<file path="config.mk">
export PLATFORM = asap7
export DESIGN_NAME = u_note_sched
export DESIGN_NICKNAME = d
export VERILOG_FILES = /design/src/rtl/u_game_pkg.sv /design/src/rtl/u_chart_rom.sv /design/src/rtl/u_note_sched.sv
export SDC_FILE = /design/constraint.sdc
export NUM_CORES = 1
export LEC_CHECK = 0
export ABC_AREA = 1
export BUFFER_PORTS_ARGS = -buffer_cell BUFx2_ASAP7_75t_R
export CAP_MARGIN = 5
export CORE_MARGIN = 1
export CORE_UTILIZATION = 25
export CORNER = TC
export DETAILED_ROUTE_END_ITERATION = 8
export PLACE_DENSITY = 0.46
export SLEW_MARGIN = 0
export SYNTH_ARGS = -nofsm -noshare
export SYNTH_HDL_FRONTEND = slang
export SYNTH_HIERARCHICAL = 1
export SYNTH_MINIMUM_KEEP_SIZE = 0
export SYNTH_SLANG_ARGS = --single-unit
</file>
<file path="constraint.sdc">
# times in ps, capacitances in fF
create_clock -name clk -period 700 [get_ports clk]
set_input_delay 35 -clock clk [delete_from_list [all_inputs] [get_ports clk]]
set_output_delay 35 -clock clk [all_outputs]
set_load 0.5 [all_outputs]
</file>
<file path="src/rtl/u_game_pkg.sv">
`default_nettype none
// ============================================================================
//  Module   : u_game_pkg
//  Purpose  : Shared definitions for the note scheduler and the LED lane:
//             state encoding, lane geometry, default lane speed and the
//             built-in chart pattern.
//  Revision : 1.0  initial release
// ============================================================================
package u_game_pkg;

    // Number of LED positions in the lane.
    localparam int LANE_LEN           = 8;
    // One strobe for the lane to consume the last bit, then one per position.
    localparam int DRAIN_STEPS        = LANE_LEN + 1;
    // 1 ms ticks per lane step; the lane block uses the same default.
    localparam int NOTE_SPEED_DEFAULT = 200;

    typedef enum logic [2:0] {
        S_IDLE  = 3'd0,
        S_LEAD  = 3'd1,
        S_PLAY  = 3'd2,
        S_DRAIN = 3'd3,
        S_PAUSE = 3'd4
    } state_t;

    // Built-in chart: the four-step figure 1,0,1,1 repeated along the chart.
    function automatic logic chart_pattern(input int idx);
        return (idx % 4) != 1;
    endfunction

endpackage
`default_nettype wire

</file>
<file path="src/rtl/u_chart_rom.sv">
`default_nettype none
// ============================================================================
//  Module   : u_chart_rom
//  Purpose  : CHART_LEN x 1-bit chart storage, combinational read.
//  Ports    : i_addr  chart index to read
//             o_bit   note bit stored at i_addr
//  Revision : 1.0  initial release
// ============================================================================
module u_chart_rom
    import u_game_pkg::*;
#(
    parameter int CHART_LEN = 64,
    localparam int IW = $clog2(CHART_LEN)
) (
    input  logic [IW-1:0] i_addr,
    output logic          o_bit
);

    logic [CHART_LEN-1:0] w_table;

    generate
        for (genvar gi = 0; gi < CHART_LEN; gi++) begin : g_rom
            assign w_table[gi] = chart_pattern(gi);
        end
    endgenerate

    // CHART_LEN is a power of two, so every address value is in range.
    assign o_bit = w_table[i_addr];

endmodule
`default_nettype wire

</file>
<file path="src/rtl/u_note_sched.sv">
`default_nettype none
// ============================================================================
//  Module   : u_note_sched
//  Purpose  : Song scheduler for the LED note lane. Runs a count-in, then
//             issues one chart bit per lane step, then drains the lane and
//             reports completion. Supports pause/resume and abort.
//  Ports    : clk, rst       clock, synchronous active-high reset
//             i_tick         1 ms tick, one clk wide
//             i_start        begin a song (honoured in IDLE only)
//             i_pause        toggle pause (ignored in IDLE)
//             i_stop         abort the song
//             o_spawn_note   note bit for the lane's next shift (registered)
//             o_state        current state encoding
//             o_step_idx     next chart index to issue
//             o_lead_beat    one-clk pulse per count-in step
//             o_done         one-clk pulse on normal completion
//  Revision : 1.0  initial release
// ============================================================================
module u_note_sched
    import u_game_pkg::*;
#(
    parameter int NOTE_SPEED = NOTE_SPEED_DEFAULT,
    parameter int CHART_LEN  = 64,
    parameter int LEAD_STEPS = 8,
    localparam int IW = $clog2(CHART_LEN)
) (
    input  logic          clk,
    input  logic          rst,
    input  logic          i_tick,
    input  logic          i_start,
    input  logic          i_pause,
    input  logic          i_stop,
    output logic          o_spawn_note,
    output logic [2:0]    o_state,
    output logic [IW-1:0] o_step_idx,
    output logic          o_lead_beat,
    output logic          o_done
);

    localparam int TW = (NOTE_SPEED > 1) ? $clog2(NOTE_SPEED) : 1;
    localparam int LW = $clog2(LEAD_STEPS + 1);
    localparam int DW = $clog2(DRAIN_STEPS + 1);

    localparam logic [TW-1:0] c_TMR_LAST   = TW'(NOTE_SPEED - 1);
    localparam logic [LW-1:0] c_LEAD_LAST  = LW'(LEAD_STEPS - 1);
    localparam logic [DW-1:0] c_DRAIN_LAST = DW'(DRAIN_STEPS - 1);
    localparam logic [IW-1:0] c_IDX_LAST   = IW'(CHART_LEN - 1);

    logic [TW-1:0] r_timer;
    state_t        r_state;
    state_t        r_saved;
    logic [LW-1:0] r_lead_cnt;
    logic [DW-1:0] r_drain_cnt;
    logic [IW-1:0] r_idx;
    logic          r_spawn;
    logic          r_lead_beat;
    logic          r_done;

    state_t        w_state_nxt;
    state_t        w_saved_nxt;
    logic [LW-1:0] w_lead_nxt;
    logic [DW-1:0] w_drain_nxt;
    logic [IW-1:0] w_idx_nxt;
    logic          w_spawn_nxt;
    logic          w_beat_nxt;
    logic          w_done_nxt;
    logic          w_strobe;
    logic          w_chart_bit;

    u_chart_rom #(
        .CHART_LEN (CHART_LEN)
    ) u_rom (
        .i_addr (r_idx),
        .o_bit  (w_chart_bit)
    );

    // Step strobe fires on the tick that leaves the timer at zero, which
    // puts it in phase with the lane's shift enable (same reset, same timer).
    assign w_strobe = i_tick && (r_timer == '0);

    always_ff @(posedge clk) begin
        if (rst) begin
            r_timer     <= '0;
            r_state     <= S_IDLE;
            r_saved     <= S_IDLE;
            r_lead_cnt  <= '0;
            r_drain_cnt <= '0;
            r_idx       <= '0;
            r_spawn     <= 1'b0;
            r_lead_beat <= 1'b0;
            r_done      <= 1'b0;
        end else begin
            if (i_tick) begin
                r_timer <= (r_timer == c_TMR_LAST) ? '0 : r_timer + TW'(1);
            end
            r_state     <= w_state_nxt;
            r_saved     <= w_saved_nxt;
            r_lead_cnt  <= w_lead_nxt;
            r_drain_cnt <= w_drain_nxt;
            r_idx       <= w_idx_nxt;
            r_spawn     <= w_spawn_nxt;
            r_lead_beat <= w_beat_nxt;
            r_done      <= w_done_nxt;
        end
    end

    always_comb begin
        w_state_nxt = r_state;
        w_saved_nxt = r_saved;
        w_lead_nxt  = r_lead_cnt;
        w_drain_nxt = r_drain_cnt;
        w_idx_nxt   = r_idx;
        w_spawn_nxt = r_spawn;
        w_beat_nxt  = 1'b0;
        w_done_nxt  = 1'b0;

        if (i_stop && (r_state != S_IDLE)) begin
            w_state_nxt = S_IDLE;
            w_spawn_nxt = 1'b0;
            w_idx_nxt   = '0;
            w_lead_nxt  = '0;
            w_drain_nxt = '0;
        end else if (i_pause && (r_state != S_IDLE)) begin
            // A strobe arriving in this cycle is deliberately dropped.
            if (r_state == S_PAUSE) begin
                w_state_nxt = r_saved;
            end else begin
                w_saved_nxt = r_state;
                w_state_nxt = S_PAUSE;
                w_spawn_nxt = 1'b0;
            end
        end else begin
            case (r_state)
                S_IDLE: begin
                    // A coincident strobe is not a count-in step.
                    if (i_start) begin
                        w_state_nxt = S_LEAD;
                        w_lead_nxt  = '0;
                        w_idx_nxt   = '0;
                        w_spawn_nxt = 1'b0;
                    end
                end
                S_LEAD: begin
                    if (w_strobe) begin
                        w_beat_nxt = 1'b1;
                        w_lead_nxt = r_lead_cnt + LW'(1);
                        if (r_lead_cnt == c_LEAD_LAST) begin
                            w_state_nxt = S_PLAY;
                        end
                    end
                end
                S_PLAY: begin
                    if (w_strobe) begin
                        w_spawn_nxt = w_chart_bit;
                        if (r_idx == c_IDX_LAST) begin
                            w_idx_nxt   = '0;
                            w_drain_nxt = '0;
                            w_state_nxt = S_DRAIN;
                        end else begin
                            w_idx_nxt = r_idx + IW'(1);
                        end
                    end
                end
                S_DRAIN: begin
                    if (w_strobe) begin
                        w_spawn_nxt = 1'b0;
                        w_drain_nxt = r_drain_cnt + DW'(1);
                        if (r_drain_cnt == c_DRAIN_LAST) begin
                            w_state_nxt = S_IDLE;
                            w_done_nxt  = 1'b1;
                        end
                    end
                end
                S_PAUSE: begin
                    // Frozen until i_pause or i_stop.
                end
                default: begin
                    w_state_nxt = S_IDLE;
                end
            endcase
        end
    end

    assign o_spawn_note = r_spawn;
    assign o_state      = r_state;
    assign o_step_idx   = r_idx;
    assign o_lead_beat  = r_lead_beat;
    assign o_done       = r_done;

endmodule
`default_nettype wire

</file>
Word-level counts from Yosys, hierarchy flattened --
Memories as Yosys holds them, arrays and structs flattened. A register that Yosys moved wholly into a read port is not among the register bits. Index checks and enable logic that the tools add are counted.
Cells by class: reductions and logical operators 19, bitwise operators 6, mux-type cells 33, order comparisons 1, add/subtract/negate cells 4, equality and inequality tests 22
Operator list (count):
- $mux 6 | 5
- $mux 3 | 9
- $ne 3x3->1 const B | 7
- $mux 4 | 5
- $pmux 4 s2 | 2
- $pmux 3 s5 | 1
- $ne 2x2->1 const B | 7
- $pmux 6 s2 | 1
- $reduce_and 5->1 | 2
- $add 4x1->4 const B | 2
- $add 8x1->8 const B | 1
- $eq 8x8->1 const B | 1
- $logic_not 8->1 | 1
- $mux 1 | 8
- $mux 8 | 1
- $reduce_and 4->1 | 2
- $reduce_and 8->1 | 1
- $lt 6x7->1 const B | 1
- $add 6x1->6 const B | 1
- $eq 3x2->1 const B | 2
- $eq 6x6->1 const B | 1
- $not 1->1 | 6
- $reduce_bool 2->1 | 3
- $reduce_or 5->1 | 1
- other kinds (12) | 14
Word-level totals: register bits 31, memories 1, output and inout bits 12, ROM bits 64
Memories:
- (name not given) | words 64, width 1, read ports 1, clocked after memory_dff 1, wr ports 0, RTL line u_chart_rom.sv:28 | assign o_bit = w_table[i_addr];

Logic depth before layout (Yosys ltp) --
Gate-level depths: netlist of run 1.
word-level depth 6, gate-level depth with buffers 9, mapped depth without buffers 9

Cells and area by module --
Netlist of run 1, hierarchy kept.
Modules (own cells, without submodules):
- u_note_sched | cells an instance 265, times used 1, area each 31.085 um^2, seq. area each 9.040 um^2
- u_chart_rom | cells an instance 2, times used 1, area each 0.204 um^2, seq. area each 0.000 um^2

Worst setup path after synthesis of run 1 --
Ideal clock, no wire load.
kind reg2reg, start register r_state[2], in the netlist o_state[2], end register r_idx[0], in the netlist o_step_idx[0], setup time 21.5 ps, stages on the path, launching flop included 10, arrival time 227.0 ps, path slack 451.5 ps, data required time 678.5 ps, path through DFFHQNx1 -> BUFx6f -> NAND2x2 -> NOR2x2 -> NAND2x2 -> OA21x2 -> AOI21x1 -> INVx4 -> NAND2x1 -> AOI21x1
Between the ends: word-level cells in the longest chain between the ends 4, elaborated cells between the ends (all ways) 12, those cells by class 3 x eq/ne; 1 x mux; 1 x bitwise; 7 x reduce/logical
RTL lines:
- start, declared | RTL line u_note_sched.sv:50 | state_t r_state;
- start signal, assigned | RTL line u_note_sched.sv:96 | r_state <= w_state_nxt;
- branches (longest 4 deep; another with $reduce_and 4->1)
- end signal, assigned | RTL line u_note_sched.sv:100 | r_idx <= w_idx_nxt;
- end, declared | RTL line u_note_sched.sv:54 | logic [IW-1:0] r_idx;
Several ways; the timed one is not identified. A chain may end at the register's enable or synchronous reset.

Final worst setup path of run 1 --
start register r_state[0], in the netlist o_state[0], end register r_idx[0], in the netlist o_step_idx[0]
The elaborated chain is that of the path after synthesis.

==> results.cfg, run 1 <==
[timing]
hold_viol = 0
clock_skew_ps = 3.15
fmax_mhz = 3260
tightest_slew_ps = 116
finalMaxSlewViolations = 0
period_share_pct = 43.8
period_minus_slack_ps = 307
tns_ps = 0
slew_headroom_pct = 63.9
setup_viol = 0
rsz0062_at_grt = false

[final_layout]
antenna_cells = 0
multi_input_area_um2 = 19.1
drive_gt1_share_pct = 24.4
fill_cells = 589
seqCellArea_um2 = 9.04
nNetsFinal = 292
syn_to_final_growth_pct = 11.9
stdcell_count = 369

[logic_synthesis]
synth_area_um2 = 31.3
synthCells = 267
postSynthAreaPerCell_um2 = 0.117
yosysTopAreaCellShare_pct = 28.9
synth_area_leaders = DFFHQNx1 29%, NAND2x1 12%, AOI21x1 11%, NOR2x1 6.7%, INVx1 4.8%
ys_ff_latch = 31
synthesis.nets = 273
synth.largest_area_cell = DFFHQNx1
seq_area_frac_synth_pct = 28.9
synth_warnings = 33
ys_types = 27

[die]
io_pins = 18
fp.dieW_um = 13.2
die_h_um = 13.2
die-area_um2 = 174
core_area_um2 = 123
row_count = 41
start_util_pct = 25.4

[worst_setup_path]
crit_slowest_cell = DFFHQNx1
crit_fanout = 11
slowest_delay_ps = 88
crit_path_frequent_cell = AOI21x1
crit_path_start_kind = flip-flop
crit_chain = NAND2x2 -> NOR2x2 -> INVx2 -> OA21x2 -> AOI21x1 -> INVx4 -> NAND2x1 -> AOI21x1
crit_path_end_kind = flip-flop
path_buf_inv = 2
crit_required_ps = 748
cp_top_family = flip-flops
crit_type = reg -> reg
cp.arrival_ps = 355

[hold_path]
min_path_type = in -> reg

[grt]
grt_pass1_vias = 2012
overflow = 0
grt_max_degree = 19
grt_pass1_wl_um = 907
track_usage_pct = 3.96

[drt]
dr_total_vias = 2047
drc_errors = 0
m3_length_um = 251
wl_per_cell_um = 1.47
ant_nets = 0
drt-initial-drc-count = 57
wl_m4_um = 30
wl_m2_um = 244
dr.pass1.iters = 4
routed_wirelength_um = 542
vias_per_cell = 5.55

[power]
sw_frac_of_total_pct = 42.5
p_leak_nw = 30.4
combPwrFrac_pct = 41.0
pwr-share-clk_pct = 23.4
p_int_mw = 0.103
power_density_nw_per_um2 = 5100
p_switching_mw = 0.0759
power_frac_seq_pct = 35.6
ir_drop_mv = 1.35
total_power_mw = 0.179

[placement]
dpl.cell_count = 361
gp_congestion = 0.549
place_hpwl_um = 428
place.port_buffers = 17

[cts]
cts_setup_buffers = 0
cts_max_level = 2
cts_tree = done
insertion_delay_ps = 55
cts_resized = 0
cts_made_buffers = 5
clockRootBuffer = BUFx4
cts_sinks = 31
cts.path.max_buffers = 2
cts-hold-fix-buffers = 0
clk_pin_slew_worst_paths_ps = 22

[run]
cap_violations = 0

[status]
status = completed
-- logic make-up (layout without fill, tap and decap cells) --
family	count (synthesis)	count (layout)	share of synthesized area, %
AO/OA/AOI/OAI	65	65	23.0
XOR/XNOR	4	4	2.05
buffers and inverters	52	72	10.2
flip-flops	31	31	28.9
AND/OR/NAND/NOR	115	115	35.9
-- power by group through the flow --
stage | registers (mW) | logic [mW] | clock network, mW
6_report | 0.0636 | 0.0733 | 0.0418
5_1_grt | 0.0639 | 0.0780 | 0.0445
4_1_cts | 0.0636 | 0.0739 | 0.0432
3_5_place_dp | 0.0659 | 0.0737 | 0
3_3_place_gp | 0.0658 | 0.0742 | 0
2_1_floorplan | 0.0618 | 0.0733 | 0
-- synthesized netlist by cell type (all sizes together) --
cell    number
AO21        11
AND2        11
NAND3        6
AND5         1
OA211        1
OAI21       12
NOR2        27
AND3        12
OA21         9
BUF          5
NAND2       47
INV         47
AND4         2
NOR3         3
OR3          6
XOR2         4
DFFHQN      31
AOI21       30
OAI22        2
-- cells in the final DEF, fill, tap and decap left out --
cell      netlist  layout
NAND2x1        44      44
INVx1          34      34
DFFHQNx1       31      31
AOI21x1        30      30
NOR2x1         24      24
BUFx2           0      17
OAI21x1        12      12
AND2x2         11      11
AND3x1         11      11
AO21x1         11      11
INVx2          10      10
OA21x2          9       9
NAND3x1         6       6
OR3x1           6       6
BUFx4           0       5
XOR2x2          4       4
NOR3x1          3       3
NAND2x2         3       3
NOR2x2          3       3
INVx5           2       2
OAI22x1         2       2
AND4x1          2       2
AND3x4          1       1
OA211x2         1       1
AND5x1          1       1
INVx4           1       1
INVx3           0       1
BUFx10          0       1
BUFx4f          1       1
-- state kept, by name, indices dropped and copies added, names as in the netlist --
name          count
r_lead_cnt        4
o_spawn_note      1
r_timer           8
r_drain_cnt       4
o_step_idx        6
r_saved           3
o_done            1
o_state           3
o_lead_beat       1
-- tightest hold or removal path: cells and delay by family --
kind	cells	cell delay [ps]
buf+inv	1	17
compound gates	2	25
-- area by class of cell --
cell class	count	area share [%]
Clock buffer	7	2.37
Timing Repair Buffer	17	3.54
Clock inverter	1	0.208
Sequential cell	31	25.8
Inverter	47	6.75
Multi-Input combinational cell	184	54.5
Tap cell	82	6.83
-- routing by layer --
metal  part of all wire, %  global-route usage, %
M3                      46                   7.49
M4                     5.5                   1.20
M6                       0                      0
M2                      45                   9.43
M5                     2.8                   1.27
M7                       0                      0
-- path summary, 6_finish.rpt --
path / startpoint / end / slack (ps) / cells after the start
setup / recovery: o_state[0]$_SDFFE_PP0P_ / o_step_idx[0]$_SDFFE_PP0P_ / 393 / 8
hold / removal: rst / r_saved[2]$_SDFFE_PP0P_ / 7 / 3
setup reg to reg: o_state[0]$_SDFFE_PP0P_ / o_step_idx[0]$_SDFFE_PP0P_ / 393 / 8
hold reg to reg: r_saved[2]$_SDFFE_PP0P_ / r_saved[2]$_SDFFE_PP0P_ / 55 / 1
-- metrics by stage --
| step | hold WS (ps) | worst slack [ps] | instance area, um2 | util, % |
|---|---|---|---|---|
| final | 6.74 | 393 | 35.0 | 28.4 |
| after global routing | 7.25 | 377 | 35.0 | 28.4 |
| after CTS | 6.87 | 392 | 35.0 | 28.4 |
| after detailed placement | 55.9 | 398 | 34.1 | 27.7 |
| after global placement | 55.6 | 402 | 34.1 | 27.7 |
| after floorplan | 44.2 | 451 | 31.3 | - |
(Power assumes the default switching activity.)
==> run 2, diff against run 1 <==
clock period = 300 ps   (was 700 ps; I/O delays follow)
==> results.cfg, run 2 (synthesis gave the netlist of run 1 again) <==
[worst_setup_path]
crit_slowest_cell = DFFHQNx1
crit_required_ps = 340
rr_endpoint = r_drain_cnt[1]$_SDFFE_PP0P_
crit_chain = BUFx3 -> NOR2x2 -> BUFx3 -> OAI21x1 -> AND3x4 -> INVx2 -> NAND2x1 -> AOI21x1
r2r_start = o_state[1]$_SDFFE_PP0P_
crit_path_start_kind = flip-flop
crit_path_frequent_cell = BUFx3
reg2regPathDepth = 8
crit_path_end_kind = flip-flop
rrSetupSlack_ps = 28
slowest_delay_ps = 67
crit_type = reg -> reg
crit_fanout = 10
cp.arrival_ps = 312

[placement]
place_hpwl_um = 444
placed_area_um2 = 34.5
place.port_buffers = 17
gp_congestion = 0.545
dpl.cell_count = 365

[grt]
grt_pass1_vias = 2110
overflow = 0
track_usage_pct = 4.31
grt_pass1_wl_um = 980
grt_max_degree = 19

[timing]
period_minus_slack_ps = 272
period_share_pct = 90.5
finalMaxSlewViolations = 0
fmax_mhz = 3680
slew_headroom_pct = 63.9
hold_viol = 0
whs_ps = 5.34
tightest_slew_ps = 115
clock_skew_ps = 3.01
rsz0062_at_grt = false
setup_viol = 0
tns_ps = 0

[hold_path]
holdPathStages = 3
hp-start = i_pause
min_path_type = in -> reg
min_to = o_lead_beat$_SDFF_PP0_

[status]
status = completed

[die]
die-area_um2 = 174
start_util_pct = 25.4
io_pins = 18
core_area_um2 = 123
fp.dieW_um = 13.2
row_count = 41
die_h_um = 13.2

[power]
ir_drop_mv = 2.99
power_density_nw_per_um2 = 11900
p_leak_nw = 31.4

[cts]
cts_tree = done
clockRootBuffer = BUFx4
cts_sinks = 31
cts.path.max_buffers = 2
clk_pin_slew_worst_paths_ps = 22
cts_resized = 0
cts_max_level = 2
insertion_delay_ps = 55
cts_made_buffers = 5

[final_layout]
stdcell_count = 377
nNetsFinal = 300
layout_common_cells = 44 x NAND2x1, 34 x INVx1, 31 x DFFHQNx1
syn_to_final_growth_pct = 13.9
stdcell_area_um2 = 35.6
largest-register = r_timer
antenna_cells = 0
drive_gt1_share_pct = 26.4
largest_register_ffs = 8
layout_commonest_cell = NAND2x1

[drt]
ant_nets = 0
drt-initial-drc-count = 46
dr_total_vias = 2139
vias_per_cell = 5.67
dr.pass1.iters = 3
routed_wirelength_um = 569
drc_errors = 0
wl_per_cell_um = 1.51

[run]
cap_violations = 0
==> run 2: changes by cell type in the layout (fill, tap and decap cells not counted), sizes merged <==
cell	change
BUF	+8
==> run 2: report_power, final <==
part	switching, mW	total [mW]	internal [mW]	leakage [nW]
Sequential	0.00716	0.141	0.134	6.81
Clock	0.0455	0.0969	0.0514	1.12
Combinational	0.127	0.186	0.0595	23.5
Total	0.179	0.424	0.245	31.4
==> run 2: worst max-delay path by stage <==
| stage | slack, ps | to | cells after the start | startpoint |
|---|---|---|---|---|
| finish | 28 | r_drain_cnt[1]$_SDFFE_PP0P_ | 8 | o_state[1]$_SDFFE_PP0P_ |
| global route | 17 | r_drain_cnt[2]$_SDFFE_PP0P_ | 8 | o_state[1]$_SDFFE_PP0P_ |
| CTS | 29 | r_drain_cnt[1]$_SDFFE_PP0P_ | 8 | o_state[1]$_SDFFE_PP0P_ |
| detailed placement | 33 | r_drain_cnt[0]$_SDFFE_PP0P_ | 8 | o_state[1]$_SDFFE_PP0P_ |
| global placement | 34 | o_step_idx[5]$_SDFFE_PP0P_ | 9 | r_timer[7]$_SDFFE_PP0P_ |
| floorplan | 51 | o_step_idx[0]$_SDFFE_PP0P_ | 9 | o_state[2]$_SDFFE_PP0P_ |
==> run 2: layout make-up <==
type	instances	area, um2
clock inverters	1	0.0729
fillers	587	87.5
clock buffers	7	0.831
well taps	82	2.39
flip-flops and latches	31	9.04
inverters	47	2.36
multi-input cells	184	19.1
repair buffers	25	1.88
==> run 2: metal layers <==
metal | vias to the layer above | global-route usage, % | wire length [um]
M7 | - | 0 | 0
M6 | 0 | 0 | 0
M5 | 0 | 1.69 | 17
M4 | 14 | 1.20 | 24
M3 | 56 | 7.96 | 260
M2 | 1165 | 10.3 | 266
M1 | 904 | - | -
==> run 2: worst max-delay path, delay by kind of cell, from the launching register on <==
family,cells,cell delay [ps]
buffers and inverters,3,85
DFF,1,67
and+or+nand+nor,3,63
AOI/OAI and AO/OA,2,38
==> run 2: repair_timing <==
item,4_1_cts,5_1_grt
hold endpoints to repair,5,0
hold buffers,4,0
setup buffers,0,0
==> run 2: stage by stage <==
| stage | worst slack (ps) | power [mW] | utilization, % |
|---|---|---|---|
| floorplan | 51.5 | 0.315 | - |
| finish | 28.4 | 0.424 | 28.9 |
| global placement | 33.5 | 0.333 | 28.0 |
| global route | 17.4 | 0.443 | 28.9 |
| detailed placement | 32.6 | 0.332 | 28.0 |
| CTS | 29.0 | 0.429 | 28.9 |
